--- config.mk ---
export PLATFORM = asap7
export DESIGN_NAME = multicycle_ctrl
export DESIGN_NICKNAME = d
export VERILOG_FILES = /design/src/rtl/cpu_defs_pkg.sv /design/src/rtl/mc_decode.sv /design/src/rtl/multicycle_ctrl.sv
export SDC_FILE = /design/constraint.sdc
export NUM_CORES = 1
export LEC_CHECK = 0
export BUFFER_PORTS_ARGS = -buffer_cell BUFx2_ASAP7_75t_R
export CORE_MARGIN = 1
export CORE_UTILIZATION = 60
export CORNER = TC
export DETAILED_ROUTE_END_ITERATION = 10
export PLACE_DENSITY = 0.95
export SLEW_MARGIN = 20
export SYNTH_ARGS = -nofsm -noshare
export SYNTH_HDL_FRONTEND = slang
export SYNTH_SLANG_ARGS = --single-unit
--- constraint.sdc ---
# times in ps, capacitances in fF
create_clock -name CLK -period 770 [get_ports CLK]
set_clock_uncertainty 20 [all_clocks]
set_input_delay 231 -clock CLK [delete_from_list [all_inputs] [get_ports CLK]]
set_output_delay 231 -clock CLK [all_outputs]
set_load 0.5 [all_outputs]
--- src/rtl/cpu_defs_pkg.sv ---
// Shared CPU definitions: opcodes, ALU function encodings, controller states and decode records.
// Latency: n/a (types and constants only).
// Backpressure: n/a.
package cpu_defs_pkg;

    // R-type ALU opcodes
    localparam logic [5:0] OP_ADD  = 6'b000000;
    localparam logic [5:0] OP_SUB  = 6'b000001;
    localparam logic [5:0] OP_SLT  = 6'b000010;
    localparam logic [5:0] OP_AND  = 6'b000011;
    localparam logic [5:0] OP_NOR  = 6'b000100;
    localparam logic [5:0] OP_OR   = 6'b000101;
    localparam logic [5:0] OP_XOR  = 6'b000110;
    localparam logic [5:0] OP_SLLV = 6'b000111;
    localparam logic [5:0] OP_SRAV = 6'b001000;
    localparam logic [5:0] OP_SRLV = 6'b001001;
    // I-type ALU opcodes
    localparam logic [5:0] OP_ADDI = 6'b001010;
    localparam logic [5:0] OP_SUBI = 6'b001011;
    localparam logic [5:0] OP_SLTI = 6'b001100;
    localparam logic [5:0] OP_ANDI = 6'b001101;
    localparam logic [5:0] OP_LUI  = 6'b001110;
    localparam logic [5:0] OP_NORI = 6'b001111;
    localparam logic [5:0] OP_ORI  = 6'b010000;
    localparam logic [5:0] OP_XORI = 6'b010001;
    // Branches, memory, halt
    localparam logic [5:0] OP_BEQ  = 6'b010010;
    localparam logic [5:0] OP_BNE  = 6'b010011;
    localparam logic [5:0] OP_LW   = 6'b010100;
    localparam logic [5:0] OP_SW   = 6'b010101;
    localparam logic [5:0] OP_HALT = 6'b111111;

    // ALU function encodings
    localparam logic [3:0] ALU_ADD = 4'b0000;
    localparam logic [3:0] ALU_SUB = 4'b0001;
    localparam logic [3:0] ALU_SLT = 4'b0010;
    localparam logic [3:0] ALU_AND = 4'b0011;
    localparam logic [3:0] ALU_NOR = 4'b0100;
    localparam logic [3:0] ALU_OR  = 4'b0101;
    localparam logic [3:0] ALU_XOR = 4'b0110;
    localparam logic [3:0] ALU_SLL = 4'b0111;
    localparam logic [3:0] ALU_SRA = 4'b1000;
    localparam logic [3:0] ALU_SRL = 4'b1001;
    localparam logic [3:0] ALU_LUI = 4'b1010;

    typedef enum logic [3:0] {
        S_IF, S_ID, S_EX_AL, S_WB_AL, S_BR, S_EX_LS, S_MEM_RD, S_MEM_WR, S_WB_LD, S_HALT
    } state_t;

    typedef enum logic [2:0] {
        CL_ILL, CL_ALU, CL_BR, CL_LS, CL_HALT
    } op_class_t;

    // Decoded fields of one opcode
    typedef struct packed {
        op_class_t  cls;
        logic [3:0] aluop;
        logic       alusrcb;
        logic       extsel;
        logic       regout;
    } dec_t;

    // Full datapath control set driven by the sequencer
    typedef struct packed {
        logic       irwre;
        logic       insmemrw;
        logic       pcwre;
        logic       pcsrc;
        logic       extsel;
        logic       alusrcb;
        logic [3:0] aluop;
        logic       alum2reg;
        logic       regout;
        logic       regwre;
        logic       datamemrw;
        logic       mem_req;
        logic       illegal_op;
        logic       mem_err;
        logic       halted;
    } ctl_t;

endpackage

--- src/rtl/mc_decode.sv ---
// Opcode decoder: maps an opcode to its class and ALU/operand/extension/destination fields.
// Latency: purely combinational, zero cycles.
// Backpressure: none.
module mc_decode
    import cpu_defs_pkg::*;
#(
    parameter logic [5:0] HALT_OP = OP_HALT
) (
    input  logic [5:0] op_i,
    output dec_t       dec_o
);

    // Class and operand selection first, then ALU function; halt opcode overrides everything
    always_comb begin
        dec_o = '{cls: CL_ILL, aluop: ALU_ADD, alusrcb: 1'b0, extsel: 1'b0, regout: 1'b0};
        case (op_i)
            OP_ADD, OP_SUB, OP_SLT, OP_AND, OP_NOR,
            OP_OR, OP_XOR, OP_SLLV, OP_SRAV, OP_SRLV: begin
                dec_o.cls    = CL_ALU;
                dec_o.regout = 1'b1;
            end
            OP_ADDI, OP_SUBI, OP_SLTI: begin
                dec_o.cls     = CL_ALU;
                dec_o.extsel  = 1'b1;
                dec_o.alusrcb = 1'b1;
            end
            OP_ANDI, OP_LUI, OP_NORI, OP_ORI, OP_XORI: begin
                dec_o.cls     = CL_ALU;
                dec_o.alusrcb = 1'b1;
            end
            OP_LW, OP_SW: begin
                dec_o.cls     = CL_LS;
                dec_o.extsel  = 1'b1;
                dec_o.alusrcb = 1'b1;
            end
            OP_BEQ, OP_BNE: begin
                dec_o.cls    = CL_BR;
                dec_o.extsel = 1'b1;
            end
            default: ;
        endcase
        case (op_i)
            OP_SUB, OP_SUBI, OP_BEQ, OP_BNE: dec_o.aluop = ALU_SUB;
            OP_SLT, OP_SLTI:                 dec_o.aluop = ALU_SLT;
            OP_AND, OP_ANDI:                 dec_o.aluop = ALU_AND;
            OP_NOR, OP_NORI:                 dec_o.aluop = ALU_NOR;
            OP_OR,  OP_ORI:                  dec_o.aluop = ALU_OR;
            OP_XOR, OP_XORI:                 dec_o.aluop = ALU_XOR;
            OP_SLLV:                         dec_o.aluop = ALU_SLL;
            OP_SRAV:                         dec_o.aluop = ALU_SRA;
            OP_SRLV:                         dec_o.aluop = ALU_SRL;
            OP_LUI:                          dec_o.aluop = ALU_LUI;
            default:                         dec_o.aluop = ALU_ADD;
        endcase
        if (op_i == HALT_OP) begin
            dec_o = '{cls: CL_HALT, aluop: ALU_ADD, alusrcb: 1'b0, extsel: 1'b0, regout: 1'b0};
        end
    end

endmodule

--- src/rtl/multicycle_ctrl.sv ---
// Multi-cycle IF/ID/EX/MEM/WB sequencer driving the CPU datapath controls; MULTICYCLE_PERF_EN adds cycle/retire counters.
// Latency: ALU 4, branch 3, SW 4, LW 5 cycles, plus one per mem_ready wait cycle; illegal op 2 cycles.
// Backpressure: holds mem_req until mem_ready, abandoning the access after MEM_TIMEOUT wait cycles (0 = wait forever).
module multicycle_ctrl
    import cpu_defs_pkg::*;
#(
    parameter logic [5:0] HALT_OP     = OP_HALT,
    parameter int         MEM_TIMEOUT = 15
) (
    input  logic       CLK,
    input  logic       Reset,
    input  logic [5:0] op,
    input  logic       zero,
    input  logic       mem_ready,
    output logic       IRWre,
    output logic       InsMemRW,
    output logic       PCWre,
    output logic       PCSrc,
    output logic       ExtSel,
    output logic       ALUSrcB,
    output logic [3:0] ALUOp,
    output logic       ALUM2Reg,
    output logic       RegOut,
    output logic       RegWre,
    output logic       DataMemRW,
    output logic       mem_req,
    output logic       illegal_op,
    output logic       mem_err,
    output logic       halted
`ifdef MULTICYCLE_PERF_EN
    ,
    output logic [31:0] cyc_cnt,
    output logic [31:0] ret_cnt
`endif
);

    localparam int WW = (MEM_TIMEOUT > 1) ? $clog2(MEM_TIMEOUT + 1) : 1;

    state_t          state_q, state_d;
    logic [5:0]      op_q, op_d;
    logic [WW-1:0]   wait_q, wait_d;
    logic [5:0]      dec_op;
    dec_t            dec;
    ctl_t            ctl, ctl_g;
    logic            tmo;

    // In ID the opcode is still coming straight from the IR; afterwards the latched copy is used
    assign dec_op = (state_q == S_ID) ? op : op_q;

    mc_decode #(.HALT_OP(HALT_OP)) u_dec (
        .op_i  (dec_op),
        .dec_o (dec)
    );

    // mem_ready has priority over the timeout
    assign tmo = (MEM_TIMEOUT != 0) && (wait_q == WW'(MEM_TIMEOUT)) && !mem_ready;

    // State, latched opcode and wait counter registers
    always_ff @(posedge CLK) begin
        if (!Reset) begin
            state_q <= S_IF;
            op_q    <= '0;
            wait_q  <= '0;
        end else begin
            state_q <= state_d;
            op_q    <= op_d;
            wait_q  <= wait_d;
        end
    end

    // Next-state and per-state control outputs
    always_comb begin
        ctl     = '0;
        state_d = state_q;
        op_d    = op_q;
        wait_d  = '0;
        // Decode fields are held from EX through the commit state
        if (state_q inside {S_EX_AL, S_WB_AL, S_BR, S_EX_LS, S_MEM_RD, S_MEM_WR, S_WB_LD}) begin
            ctl.aluop   = dec.aluop;
            ctl.alusrcb = dec.alusrcb;
            ctl.extsel  = dec.extsel;
            ctl.regout  = dec.regout;
        end
        case (state_q)
            S_IF: begin
                ctl.insmemrw = 1'b1;
                ctl.irwre    = 1'b1;
                state_d      = S_ID;
            end
            S_ID: begin
                op_d = op;
                case (dec.cls)
                    CL_ALU:  state_d = S_EX_AL;
                    CL_BR:   state_d = S_BR;
                    CL_LS:   state_d = S_EX_LS;
                    CL_HALT: state_d = S_HALT;
                    default: begin
                        ctl.illegal_op = 1'b1;
                        ctl.pcwre      = 1'b1;
                        state_d        = S_IF;
                    end
                endcase
            end
            S_EX_AL: state_d = S_WB_AL;
            S_WB_AL: begin
                ctl.regwre = 1'b1;
                ctl.pcwre  = 1'b1;
                state_d    = S_IF;
            end
            S_BR: begin
                ctl.pcwre = 1'b1;
                ctl.pcsrc = (op_q == OP_BNE) ? ~zero : zero;
                state_d   = S_IF;
            end
            S_EX_LS: state_d = (op_q == OP_SW) ? S_MEM_WR : S_MEM_RD;
            S_MEM_RD, S_MEM_WR: begin
                ctl.mem_req   = 1'b1;
                ctl.datamemrw = (state_q == S_MEM_WR);
                if (mem_ready) begin
                    // A store commits here; a load still needs its write-back cycle
                    ctl.pcwre = (state_q == S_MEM_WR);
                    state_d   = (state_q == S_MEM_WR) ? S_IF : S_WB_LD;
                end else if (tmo) begin
                    ctl.mem_err = 1'b1;
                    ctl.pcwre   = 1'b1;
                    state_d     = S_IF;
                end else begin
                    wait_d = wait_q + WW'(1);
                end
            end
            S_WB_LD: begin
                ctl.regwre   = 1'b1;
                ctl.alum2reg = 1'b1;
                ctl.pcwre    = 1'b1;
                state_d      = S_IF;
            end
            S_HALT: ctl.halted = 1'b1;
            default: state_d = S_IF;
        endcase
    end

    // Reset masks every control immediately so no partial write escapes mid-instruction
    assign ctl_g      = Reset ? ctl : '0;
    assign IRWre      = ctl_g.irwre;
    assign InsMemRW   = ctl_g.insmemrw;
    assign PCWre      = ctl_g.pcwre;
    assign PCSrc      = ctl_g.pcsrc;
    assign ExtSel     = ctl_g.extsel;
    assign ALUSrcB    = ctl_g.alusrcb;
    assign ALUOp      = ctl_g.aluop;
    assign ALUM2Reg   = ctl_g.alum2reg;
    assign RegOut     = ctl_g.regout;
    assign RegWre     = ctl_g.regwre;
    assign DataMemRW  = ctl_g.datamemrw;
    assign mem_req    = ctl_g.mem_req;
    assign illegal_op = ctl_g.illegal_op;
    assign mem_err    = ctl_g.mem_err;
    assign halted     = ctl_g.halted;

`ifdef MULTICYCLE_PERF_EN
    logic [31:0] cyc_q, cyc_d, ret_q, ret_d;

    // Cycle counter runs outside HALT; retire counter ticks on each PC update; both wrap
    always_comb begin
        cyc_d = (state_q != S_HALT) ? cyc_q + 32'd1 : cyc_q;
        ret_d = ctl.pcwre ? ret_q + 32'd1 : ret_q;
    end

    // Performance counter registers
    always_ff @(posedge CLK) begin
        if (!Reset) begin
            cyc_q <= '0;
            ret_q <= '0;
        end else begin
            cyc_q <= cyc_d;
            ret_q <= ret_d;
        end
    end

    assign cyc_cnt = cyc_q;
    assign ret_cnt = ret_q;
`endif

endmodule

--- asap7_excerpts/config.mk ---
# From asap7/config.mk (excerpt)
# A value set with ?= is a default, which the design's own settings replace.
export DONT_USE_CELLS          = *x1p*_ASAP7* *xp*_ASAP7*
export DONT_USE_CELLS          += SDF* ICG*
export IO_PLACER_H             ?= M4
export IO_PLACER_V             ?= M5
export MIN_ROUTING_LAYER       ?= M2
export MIN_CLK_ROUTING_LAYER   ?= M4
export MAX_ROUTING_LAYER       ?= M7
--- asap7_excerpts/tech.lef ---
# From asap7/lef/asap7_tech_1x_201209.lef (excerpt)
LAYER M2
  TYPE ROUTING ;
  DIRECTION HORIZONTAL ;
  WIDTH 0.018 ;
  PITCH 0.045 0.036 ;
END M2
LAYER M3
  TYPE ROUTING ;
  DIRECTION VERTICAL ;
  PITCH 0.036 ;
  WIDTH 0.018 ;
END M3
LAYER M4
  TYPE ROUTING ;
  DIRECTION HORIZONTAL ;
  PITCH 0.048 ;
  WIDTH 0.024 ;
END M4
LAYER M5
  TYPE ROUTING ;
  DIRECTION VERTICAL ;
  PITCH 0.048 ;
  WIDTH 0.024 ;
END M5
LAYER M6
  TYPE ROUTING ;
  DIRECTION HORIZONTAL ;
  PITCH 0.064 ;
  WIDTH 0.032 ;
END M6
LAYER M7
  TYPE ROUTING ;
  DIRECTION VERTICAL ;
  PITCH 0.064 ;
  WIDTH 0.032 ;
  TYPE ROUTING ;
  DIRECTION VERTICAL ;
END M7
# From asap7/lef/asap7sc7p5t_28_R_1x_220121a.lef (excerpt)
SITE asap7sc7p5t
  CLASS CORE ;
  SIZE 0.054 BY 0.270 ;
END asap7sc7p5t
--- asap7_excerpts/setRC.tcl ---
# From asap7/setRC.tcl (excerpt)
# kohm/um and fF/um, for estimates until the routed wires are extracted.
set_layer_rc -layer M2 -resistance 4.62311E-02 -capacitance 1.84542E-01
set_layer_rc -layer M3 -resistance 3.63251E-02 -capacitance 1.53955E-01
set_layer_rc -layer M4 -resistance 2.03083E-02 -capacitance 1.89434E-01
set_layer_rc -layer M5 -resistance 1.93005E-02 -capacitance 1.71593E-01
set_layer_rc -layer M6 -resistance 1.18619E-02 -capacitance 1.76146E-01
set_layer_rc -layer M7 -resistance 1.25311E-02 -capacitance 1.47030E-01
set_wire_rc -signal -resistance 3.23151E-02 -capacitance 1.73323E-01
set_wire_rc -clock -resistance 5.13971E-02 -capacitance 1.44549E-01
--- asap7_excerpts/cells.lib ---
/* Parts of the Liberty data used for synthesis and timing (excerpt, values as in the source). It
   holds, for a selection of cell families, the type with the most instances after synthesis of the
   first run. It also covers part of the worst setup path after layout of the first run. Delay
   tables are given for some arcs of that path, cut to the rows and columns near its slews and
   loads. Of an arc's conditions, only those that set its delay on the path are kept. All files have
   the units and conditions of the first. Other cells, attributes and tables are omitted. */
/* asap7/lib/NLDM/asap7sc7p5t_AO_RVT_TT_nldm_211120.lib.gz */
library (asap7sc7p5t_AO_RVT_TT_nldm_211120) {
  delay_model : table_lookup;
  capacitive_load_unit (1,ff);
  leakage_power_unit : "1pW";
  time_unit : "1ps";
  voltage_unit : "1V";
  nom_temperature : 25;
  nom_voltage : 0.7;
  operating_conditions (PVT_0P7V_25C) {
    process : 1;
    temperature : 25;
    voltage : 0.7;
  }
  lu_table_template (delay_template_7x7_x1) {
    variable_1 : input_net_transition;
    variable_2 : total_output_net_capacitance;
  }
  cell (AO21x1_ASAP7_75t_R) {
    area : 0.08748;
    leakage_power () {
      value : 121.333;
    }
    pin (Y) {
      direction : output;
      function : "(A1 * A2) + (B)";
    }
    pin (A1) {
      direction : input;
      capacitance : 0.556025;
    }
    pin (A2) {
      direction : input;
      capacitance : 0.57002;
    }
    pin (B) {
      direction : input;
      capacitance : 0.570737;
    }
  }
  cell (AOI21x1_ASAP7_75t_R) {
    area : 0.11664;
    pin (Y) {
      direction : output;
      function : "(!A1 * !B) + (!A2 * !B)";
      timing () {
        related_pin : "A1";
        timing_sense : negative_unate;
        timing_type : combinational;
        cell_rise (delay_template_7x7_x1) {
          index_1 ("20, 40");
          index_2 ("0.72, 1.44");
          values ( \
            "13.1862, 16.4899", \
            "16.2676, 20.1967" \
          );
        }
      }
    }
    pin (A1) {
      direction : input;
      capacitance : 1.11252;
    }
    pin (A2) {
      direction : input;
      capacitance : 0.963289;
    }
    pin (B) {
      direction : input;
      capacitance : 1.13437;
    }
  }
}
/* asap7/lib/NLDM/asap7sc7p5t_INVBUF_RVT_TT_nldm_220122.lib.gz */
library (asap7sc7p5t_INVBUF_RVT_TT_nldm_211120) {
  cell (INVx1_ASAP7_75t_R) {
    area : 0.04374;
    leakage_power () {
      value : 51.1588;
    }
    pin (Y) {
      direction : output;
      function : "!A";
    }
    pin (A) {
      direction : input;
      capacitance : 0.619928;
    }
  }
}
/* asap7/lib/NLDM/asap7sc7p5t_OA_RVT_TT_nldm_211120.lib.gz */
library (asap7sc7p5t_OA_RVT_TT_nldm_211120) {
  lu_table_template (delay_template_7x7_x1) {
    variable_1 : input_net_transition;
    variable_2 : total_output_net_capacitance;
  }
  cell (OA211x2_ASAP7_75t_R) {
    area : 0.11664;
    leakage_power () {
      value : 158.446;
    }
    pin (Y) {
      direction : output;
      function : "(A1 * B * C) + (A2 * B * C)";
      timing () {
        related_pin : "B";
        timing_sense : positive_unate;
        timing_type : combinational;
        when : "(A1 * A2 * C)";
        cell_fall (delay_template_7x7_x1) {
          index_1 ("20, 40");
          index_2 ("1.44, 2.88");
          values ( \
            "40.1358, 44.159", \
            "47.7278, 51.6978" \
          );
        }
      }
    }
    pin (A1) {
      direction : input;
      capacitance : 0.488092;
    }
    pin (A2) {
      direction : input;
      capacitance : 0.516908;
    }
    pin (B) {
      direction : input;
      capacitance : 0.393812;
    }
    pin (C) {
      direction : input;
      capacitance : 0.404454;
    }
  }
}
/* asap7/lib/NLDM/asap7sc7p5t_SEQ_RVT_TT_nldm_220123.lib */
library (asap7sc7p5t_SEQ_RVT_TT_nldm_220123) {
  cell (DFFHQNx1_ASAP7_75t_R) {
    area : 0.2916;
    leakage_power () {
      value : 229.737;
    }
    pin (QN) {
      direction : output;
      function : "IQN";
    }
    pin (CLK) {
      direction : input;
      capacitance : 0.474736;
    }
    pin (D) {
      direction : input;
      capacitance : 0.558822;
    }
    ff (IQN,IQNN) {
      clocked_on : "CLK";
      next_state : "!D";
    }
  }
}
/* asap7/lib/NLDM/asap7sc7p5t_SIMPLE_RVT_TT_nldm_211120.lib.gz */
library (asap7sc7p5t_SIMPLE_RVT_TT_nldm_211120) {
  lu_table_template (delay_template_7x7_x1) {
    variable_1 : input_net_transition;
    variable_2 : total_output_net_capacitance;
  }
  cell (AND3x1_ASAP7_75t_R) {
    area : 0.08748;
    leakage_power () {
      value : 100.76;
    }
    pin (Y) {
      direction : output;
      function : "(A * B * C)";
    }
    pin (A) {
      direction : input;
      capacitance : 0.589755;
    }
    pin (B) {
      direction : input;
      capacitance : 0.553015;
    }
    pin (C) {
      direction : input;
      capacitance : 0.55229;
    }
  }
  cell (AND4x1_ASAP7_75t_R) {
    area : 0.10206;
    pin (Y) {
      direction : output;
      function : "(A * B * C * D)";
      timing () {
        related_pin : "C";
        timing_sense : positive_unate;
        timing_type : combinational;
        cell_rise (delay_template_7x7_x1) {
          index_1 ("5, 10");
          index_2 ("0.72, 1.44, 2.88");
          values ( \
            "29.1227, 33.2844, 40.2622", \
            "30.149, 34.2981, 41.2794" \
          );
        }
      }
    }
    pin (A) {
      direction : input;
      capacitance : 0.59462;
    }
    pin (B) {
      direction : input;
      capacitance : 0.552521;
    }
    pin (C) {
      direction : input;
      capacitance : 0.549304;
    }
    pin (D) {
      direction : input;
      capacitance : 0.567779;
    }
  }
  cell (OR4x1_ASAP7_75t_R) {
    area : 0.10206;
    pin (Y) {
      direction : output;
      function : "(A) + (B) + (C) + (D)";
      timing () {
        related_pin : "A";
        timing_sense : positive_unate;
        timing_type : combinational;
        cell_fall (delay_template_7x7_x1) {
          index_1 ("5, 10, 20, 40");
          index_2 ("0.72, 1.44, 2.88, 5.76");
          values ( \
            "31.7586, 35.8419, 42.4204, 53.4668", \
            "32.5444, 36.6141, 43.2247, 54.2586", \
            "34.8746, 38.9533, 45.5377, 56.5837", \
            "40.6072, 44.657, 51.1899, 62.2446" \
          );
        }
      }
    }
    pin (A) {
      direction : input;
      capacitance : 0.596175;
    }
    pin (B) {
      direction : input;
      capacitance : 0.551855;
    }
    pin (C) {
      direction : input;
      capacitance : 0.547777;
    }
    pin (D) {
      direction : input;
      capacitance : 0.567232;
    }
  }
}
### The excerpt's cells in the synthesized netlist of the first run

Instances and area:

| library cell | number | area of all instances (sq um) |
|---|---|---|
| INVx1 | 20 | 0.875 |
| AND3x1 | 18 | 1.575 |
| DFFHQNx1 | 14 | 4.082 |
| OA211x2 | 12 | 1.400 |
| AO21x1 | 9 | 0.787 |
| AND4x1 | 8 | 0.816 |
| AOI21x1 | 7 | 0.816 |
| OR4x1 | 3 | 0.306 |
| other types (21) | 72 | 7.538 |
| total | 163 | 18.196 |

### Cell delays on the worst setup path of the routed design of the first run

Extracted parasitics: loads include the wires, and delays are computed at the effective capacitance, not at the whole load.

| start of the path | value |
|---|---|
| path kind | input -> output |
| arrival at the input port | 231.0 ps |

Arcs:

| library cell | timing arc | edges | input wire delay (ps) | input slew (ps) | fanout | load capacitance (fF) | arc delay (ps) | arrival at the output (ps) |
|---|---|---|---|---|---|---|---|---|
| BUFx2 | A -> Y | fall -> fall | 0.1 | 0.2 | 3 | 2.50 | 18.9 | 250.0 |
| INVx1 | A -> Y | fall -> rise | 0.3 | 13.5 | 1 | 0.63 | 9.3 | 259.5 |
| AND4x1 | C -> Y | rise -> rise | 0.0 | 9.8 | 2 | 1.94 | 36.6 | 296.2 |
| AOI21x1 | B -> Y | rise -> fall | 0.1 | 27.4 | 6 | 3.70 | 21.5 | 317.9 |
| OA211x2 | B -> Y | fall -> fall | 0.1 | 39.4 | 2 | 1.28 | 47.0 | 365.0 |
| OR4x1 | A -> Y | fall -> fall | 0.1 | 14.7 | 2 | 2.52 | 42.6 | 407.7 |
| AOI21x1 | A1 -> Y | fall -> rise | 0.2 | 27.1 | 1 | 0.73 | 14.3 | 422.2 |
| BUFx2 | A -> Y | rise -> rise | 0.1 | 22.7 | 1 | 0.68 | 21.2 | 443.4 |

| at the end point | value |
|---|---|
| arrival time | 443.5 ps |
| required time | 519.0 ps |
| setup slack | 75.5 ps |

==> flow_summary.ini, run 1 <==
[synthesis]
synth_compound_area_frac = 0.282
synth_comb_area_leader = simple AND/OR/NAND/NOR gates
synth_xor_area_frac = 0.0353
ys_types = 29
ys_seq_area_frac = 0.224
yosys-top-cells-area = DFFHQNx1, AND3x1, OA211x2
yosys_most_used_dff = DFFHQNx1
ys.warnings.count = 1
syn_inst = 163
synth-simple-area-share = 0.353
synthesis.area_um2 = 18.2
synth_most_common_cell = INVx1
syn_nets = 173
synth_top_cell_by_area = DFFHQNx1
synth_fa_ha_area_frac = 0
syn_avg_cell_area_um2 = 0.112
synth_commonest_cells = INVx1, AND3x1, DFFHQNx1, AND2x2, OA211x2
async_flop_share = 0
synth_seq_cells = 14
yosysTopAreaCellShare = 0.224

[cells_and_area]
layout-drive-gt1-share = 0.411
nFillCells = 149
syn_to_final_growth_pct = 13.8
multiInputGateArea_um2 = 12.2
fin_area_um2 = 20.7
fin_nets = 196
instances_no_fill = 225
antennaDiodeCount = 0
seq_area_um2 = 4.08

[min_path]
min_path_type = reg2reg
min_to = wait_q[3]$_SDFF_PP0_
hp-start = wait_q[3]$_SDFF_PP0_
hold_path_depth = 1

[floorplanning]
fp.dieW_um = 7.51
die-height_um = 7.51
initial_utilization = 0.618
rows = 20
core_um2 = 29.5
io_pins = 28
fp.dieArea_um2 = 56.3

[route]
via_per_inst = 7.09
wl_per_cell_um = 1.79
drtIter0Drc = 48
drc_errors = 0
wl_um = 402
vias = 1595
dr.pass1.iters = 2
detail-route-antenna-nets = 0

[placement]
preCtsSetupSlack_ps = 77.9
dpl_cell_area_um2 = 20.4
place_hpwl_um = 307
dp.cells = 221
io_buffer_count = 27
gp_congestion = 0.498

[timing]
period_share = 0.902
timing_hold_violations_final = 0
max_clock_freq_ghz = 1.44
maxSlewViolCount = 0
worst_slack_ps = 75.5
rsz0062_at_grt = no
tns_ps = 0
timing.slew.headroom = 0.567
setup_viol = 0
tightest_slew_ps = 139
fin_crit_ps = 694

[grt]
track_usage = 0.0885
grt_pass1_wl_um = 656
first_global_vias = 1506
grt.overflow.total = 0
grt_max_degree = 17

[setup_path]
cp_data_arrival_time_ps = 443
cp_data_required_time_ps = 519
reg2reg_slack_ps = 378
r2r_end = state_q[3]$_SDFFE_PN0P_
worstRegToRegCells = 6
r2r_start = state_q[2]$_SDFFE_PN0P_
endpoint_kind = output port
criticalPathCategory = in2out
critPathLaunchType = primary input
critPathLaunch = op[2]
path_max_fanout = 6

[clock_network]
clkSlewWorstSetupHoldPaths_ps = 29
cts_buffer_depth = 2
h-tree-depth = 1
cts_resized = 0
clkSinkCount = 14
root_buffer = BUFx2
clk-insertion-delay-late_ps = 45
cts_buffers = 3
cts_setup_buffers = 0
cts_tree = done
cts_hold_buf = 0

[pwr]
irDropWorstVdd_mv = 1.64
leakagePower_uw = 0.0189
total_power_uw = 64.3
power_density_nw_per_um2 = 3100

[status]
outcome = complete, no violations

[flow_run]
cap_violations = 0
==> final cells by class <==
cell class                 count  area share
tap                           40      0.0563
timing repair buffer          27      0.0951
multi-input combinational    119       0.589
inverter                      21      0.0458
sequential                    14       0.197
clock buffer                   4      0.0162
==> per-layer routing <==
| layer | wire, um | GRT usage | part of all wire | vias up |
|---|---|---|---|---|
| M7 | 0 | 0 | 0 | - |
| M6 | 0 | 0 | 0 | 0 |
| M5 | 14 | 0.0296 | 0.035 | 0 |
| M4 | 62 | 0.0290 | 0.15 | 19 |
| M3 | 200 | 0.185 | 0.50 | 152 |
| M2 | 125 | 0.185 | 0.31 | 796 |
| M1 | - | - | - | 628 |
==> stage by stage <==
step / util / hold slack [ps]
4_1_cts: 0.703 / 39.3
5_1_grt: 0.703 / 41.4
6_report: 0.703 / 38.7
2_1_floorplan: - / 36.3
3_5_place_dp: 0.692 / 39.9
3_3_place_gp: 0.692 / 38.0
==> worst max path at each step <==
stage	to	slack, ps	cells after the start
2_1_floorplan	PCWre	134	6
6_report	PCWre	76	8
3_5_place_dp	PCWre	78	8
5_1_grt	PCWre	72	8
4_1_cts	PCWre	77	8
3_3_place_gp	PCWre	82	8
==> cells in the final DEF (no fill, tap or decap), types with 3 or more instances in the layout <==
cell type	instances
AND2x2	13
AND3x1	18
AND4x1	8
AND5x1	3
AO21x1	9
AOI21x1	7
BUFx2	30
DFFHQNx1	14
INVx1	20
NAND2x1	7
NOR2x1	5
OA211x2	12
OA21x2	11
OAI21x1	4
OR3x1	7
OR4x1	3
XOR2x2	3
==> state kept, by name, indices dropped and copies added (netlist names) <==
signal and cells:
op_q 6, wait_q 4, state_q 4
==> cell families after synthesis <==
logic type | count (synthesis)
and+or+nand+nor | 68
AOI/OAI and AO/OA | 47
buffers and inverters | 30
DFF | 14
xor gates and xnor gates | 4
==> critical path, cell delays in order <==
cell and delay (ps):
BUFx2 19, INVx1 9, AND4x1 37, AOI21x1 22, OA211x2 47, OR4x1 43
AOI21x1 14, BUFx2 21
==> power breakdown <==
group / internal, uW / leakage, uW / switching, uW / total (uW)
clock network: 6.37 / 0.000341 / 7.75 / 14.1
logic: 11.6 / 0.0155 / 13.0 / 24.7
registers: 23.3 / 0.00311 / 2.18 / 25.4
(Power assumes the default switching activity.)
==> inputs of run 2 (changes only) <==
- ABC_AREA: unset -> 1
- CORE_UTILIZATION: 60 -> 61
- SLEW_MARGIN: 20 -> 5
==> flow_summary.ini, run 2 <==
[pwr]
power_density_nw_per_um2 = 2990
irDropWorstVdd_mv = 1.81
p_clk_frac = 0.192
seq_power_share = 0.349
p_comb_frac = 0.459
p_sw_frac = 0.446
power.switching_uw = 32.5
p_int_uw = 40.3
leakagePower_uw = 0.0209

[clock_network]
cts_tree = done
cts_hold_buf = 0
cts_buffers = 3
clkSlewWorstSetupHoldPaths_ps = 27
h-tree-depth = 1
clkSinkCount = 14
cts_resized = 0
clk-insertion-delay-late_ps = 44
cts_setup_buffers = 0
root_buffer = BUFx2
cts_buffer_depth = 2

[route]
via_per_inst = 6.20
wl_per_cell_um = 1.51
wl_m3_um = 196
drc_errors = 0
wl_m2_um = 147
wl_um = 393
vias = 1611
dr.pass1.iters = 2
m4_length_um = 33
detail-route-antenna-nets = 0
drtIter0Drc = 19

[placement]
place_hpwl_um = 331
io_buffer_count = 27
gp_congestion = 0.462

[synthesis]
yosys-top-cells-area = DFFHQNx1, OAI21x1, NOR2x1
ys_seq_area_frac = 0.189
yosys_most_used_dff = DFFHQNx1
syn_inst = 194
syn_nets = 204
synth_most_common_cell = OAI21x1
ys_types = 26
synth_top_cell_by_area = DFFHQNx1
synthesis.area_um2 = 21.6
async_flop_share = 0
syn_avg_cell_area_um2 = 0.112
yosysTopAreaCellShare = 0.189
synth_commonest_cells = OAI21x1, NOR2x1, INVx1, NAND2x1, AOI21x1
ys.warnings.count = 1
synth_seq_cells = 14

[timing]
timing.slew.headroom = 0.701
timing_hold_violations_final = 0
whs_ps = 42.5
tns_ps = 0
tightest_slew_ps = 95.7
setup_viol = 0
period_share = 0.889
fin_crit_ps = 685
max_clock_freq_ghz = 1.46
rsz0062_at_grt = no
maxSlewViolCount = 0

[setup_path]
endpoint_kind = output port
critPathLaunchType = primary input
criticalPathCategory = in2out
critPathLaunch = Reset
cp_data_arrival_time_ps = 434
cp_data_required_time_ps = 519
r2r_start = state_q[1]$_SDFFE_PN0P_
path_max_fanout = 10

[min_path]
hp-start = wait_q[1]$_SDFF_PP0_
min_path_type = reg2reg

[cells_and_area]
fin_nets = 229
antennaDiodeCount = 0
multiInputGateArea_um2 = 15.5
layout_commonest_cell = BUFx2
regMostFlops = op_q
nFillCells = 183
seq_area_um2 = 4.08
largest_reg_flops = 6
final_cell_mix = BUFx2, OAI21x1, NOR2x1, INVx1, NAND2x1
layout-drive-gt1-share = 0.298
syn_to_final_growth_pct = 12.7
largest_registers = op_q x6, state_q x4, wait_q x4

[status]
outcome = complete, no violations

[grt]
grt.overflow.total = 0
grt_pass1_wl_um = 674
grt_max_degree = 15
first_global_vias = 1551
track_usage = 0.0852

[floorplanning]
die-height_um = 7.96
initial_utilization = 0.648
fp.dieArea_um2 = 63.3
rows = 21
core_um2 = 33.4
io_pins = 28
fp.dieW_um = 7.96

[flow_run]
cap_violations = 0
-- run 2: changes by cell type after synthesis, moves of 8 or more --
| cell | previous run | this run |
|---|---|---|
| NOR2x1 | 5 | 24 |
| NAND2x1 | 7 | 20 |
| AOI21x1 | 7 | 15 |
| OAI21x1 | 4 | 28 |
| OA211x2 | 12 | 0 |
-- run 2: critical path, cell delays in order --
cell,delay (ps)
BUFx2,30
INVx1,48
AO21x1,38
AO21x1,43
AOI21x1,20
BUFx2,21
-- run 2: layout make-up --
cell class / instances / share of cell area
Multi-Input combinational cell: 147 / 0.637
Clock buffer: 4 / 0.0137
Sequential cell: 14 / 0.167
Inverter: 26 / 0.0508
Timing Repair Buffer: 27 / 0.0807
Tap cell: 42 / 0.0502
-- run 2: path summary, 6_finish.rpt --
kind / to / slack (ps) / depth (start not counted)
worst max-delay path: ALUOp[0] / 85 / 6
worst min-delay path: wait_q[1]$_SDFF_PP0_ / 43 / 2
worst max register to register: state_q[0]$_SDFFE_PN0P_ / 440 / 8
worst min register to register: wait_q[1]$_SDFF_PP0_ / 43 / 2
-- run 2: cells by family after synthesis --
group / share of synthesized area
AND/OR/NAND/NOR: 0.444
XOR/XNOR: 0.00741
buffers and inverters: 0.0930
AO/OA/AOI/OAI: 0.267
flip-flops: 0.189
-- run 2: metrics by stage --
step	setup slack [ps]	utilization	instance area (um^2)	power (uW)	instances
final	85.4	0.731	24.4	72.8	260
after CTS	87.3	0.731	24.4	72.8	260
after detailed placement	87.3	0.721	24.1	59.7	256
after global placement	93.4	0.721	24.1	59.3	256
after global routing	79.3	0.731	24.4	75.4	260
after floorplan	130	-	21.6	56.0	194
-- run 2: power groups by stage --
stage	combinational, uW	sequential (uW)	clock [uW]
2_1_floorplan	30.0	26.0	0
3_3_place_gp	33.0	26.2	0
3_5_place_dp	33.4	26.3	0
4_1_cts	33.5	25.4	13.9
5_1_grt	35.1	25.5	14.9
6_report	33.4	25.4	14.0
-- run 2: routing by layer --
metal	vias to the layer above	global-route usage	part of all wire
M5	0	0.0198	0.041
M1	675	-	-
M6	0	0	0
M3	79	0.172	0.50
M4	20	0.0280	0.084
M7	-	0	0
M2	837	0.193	0.37
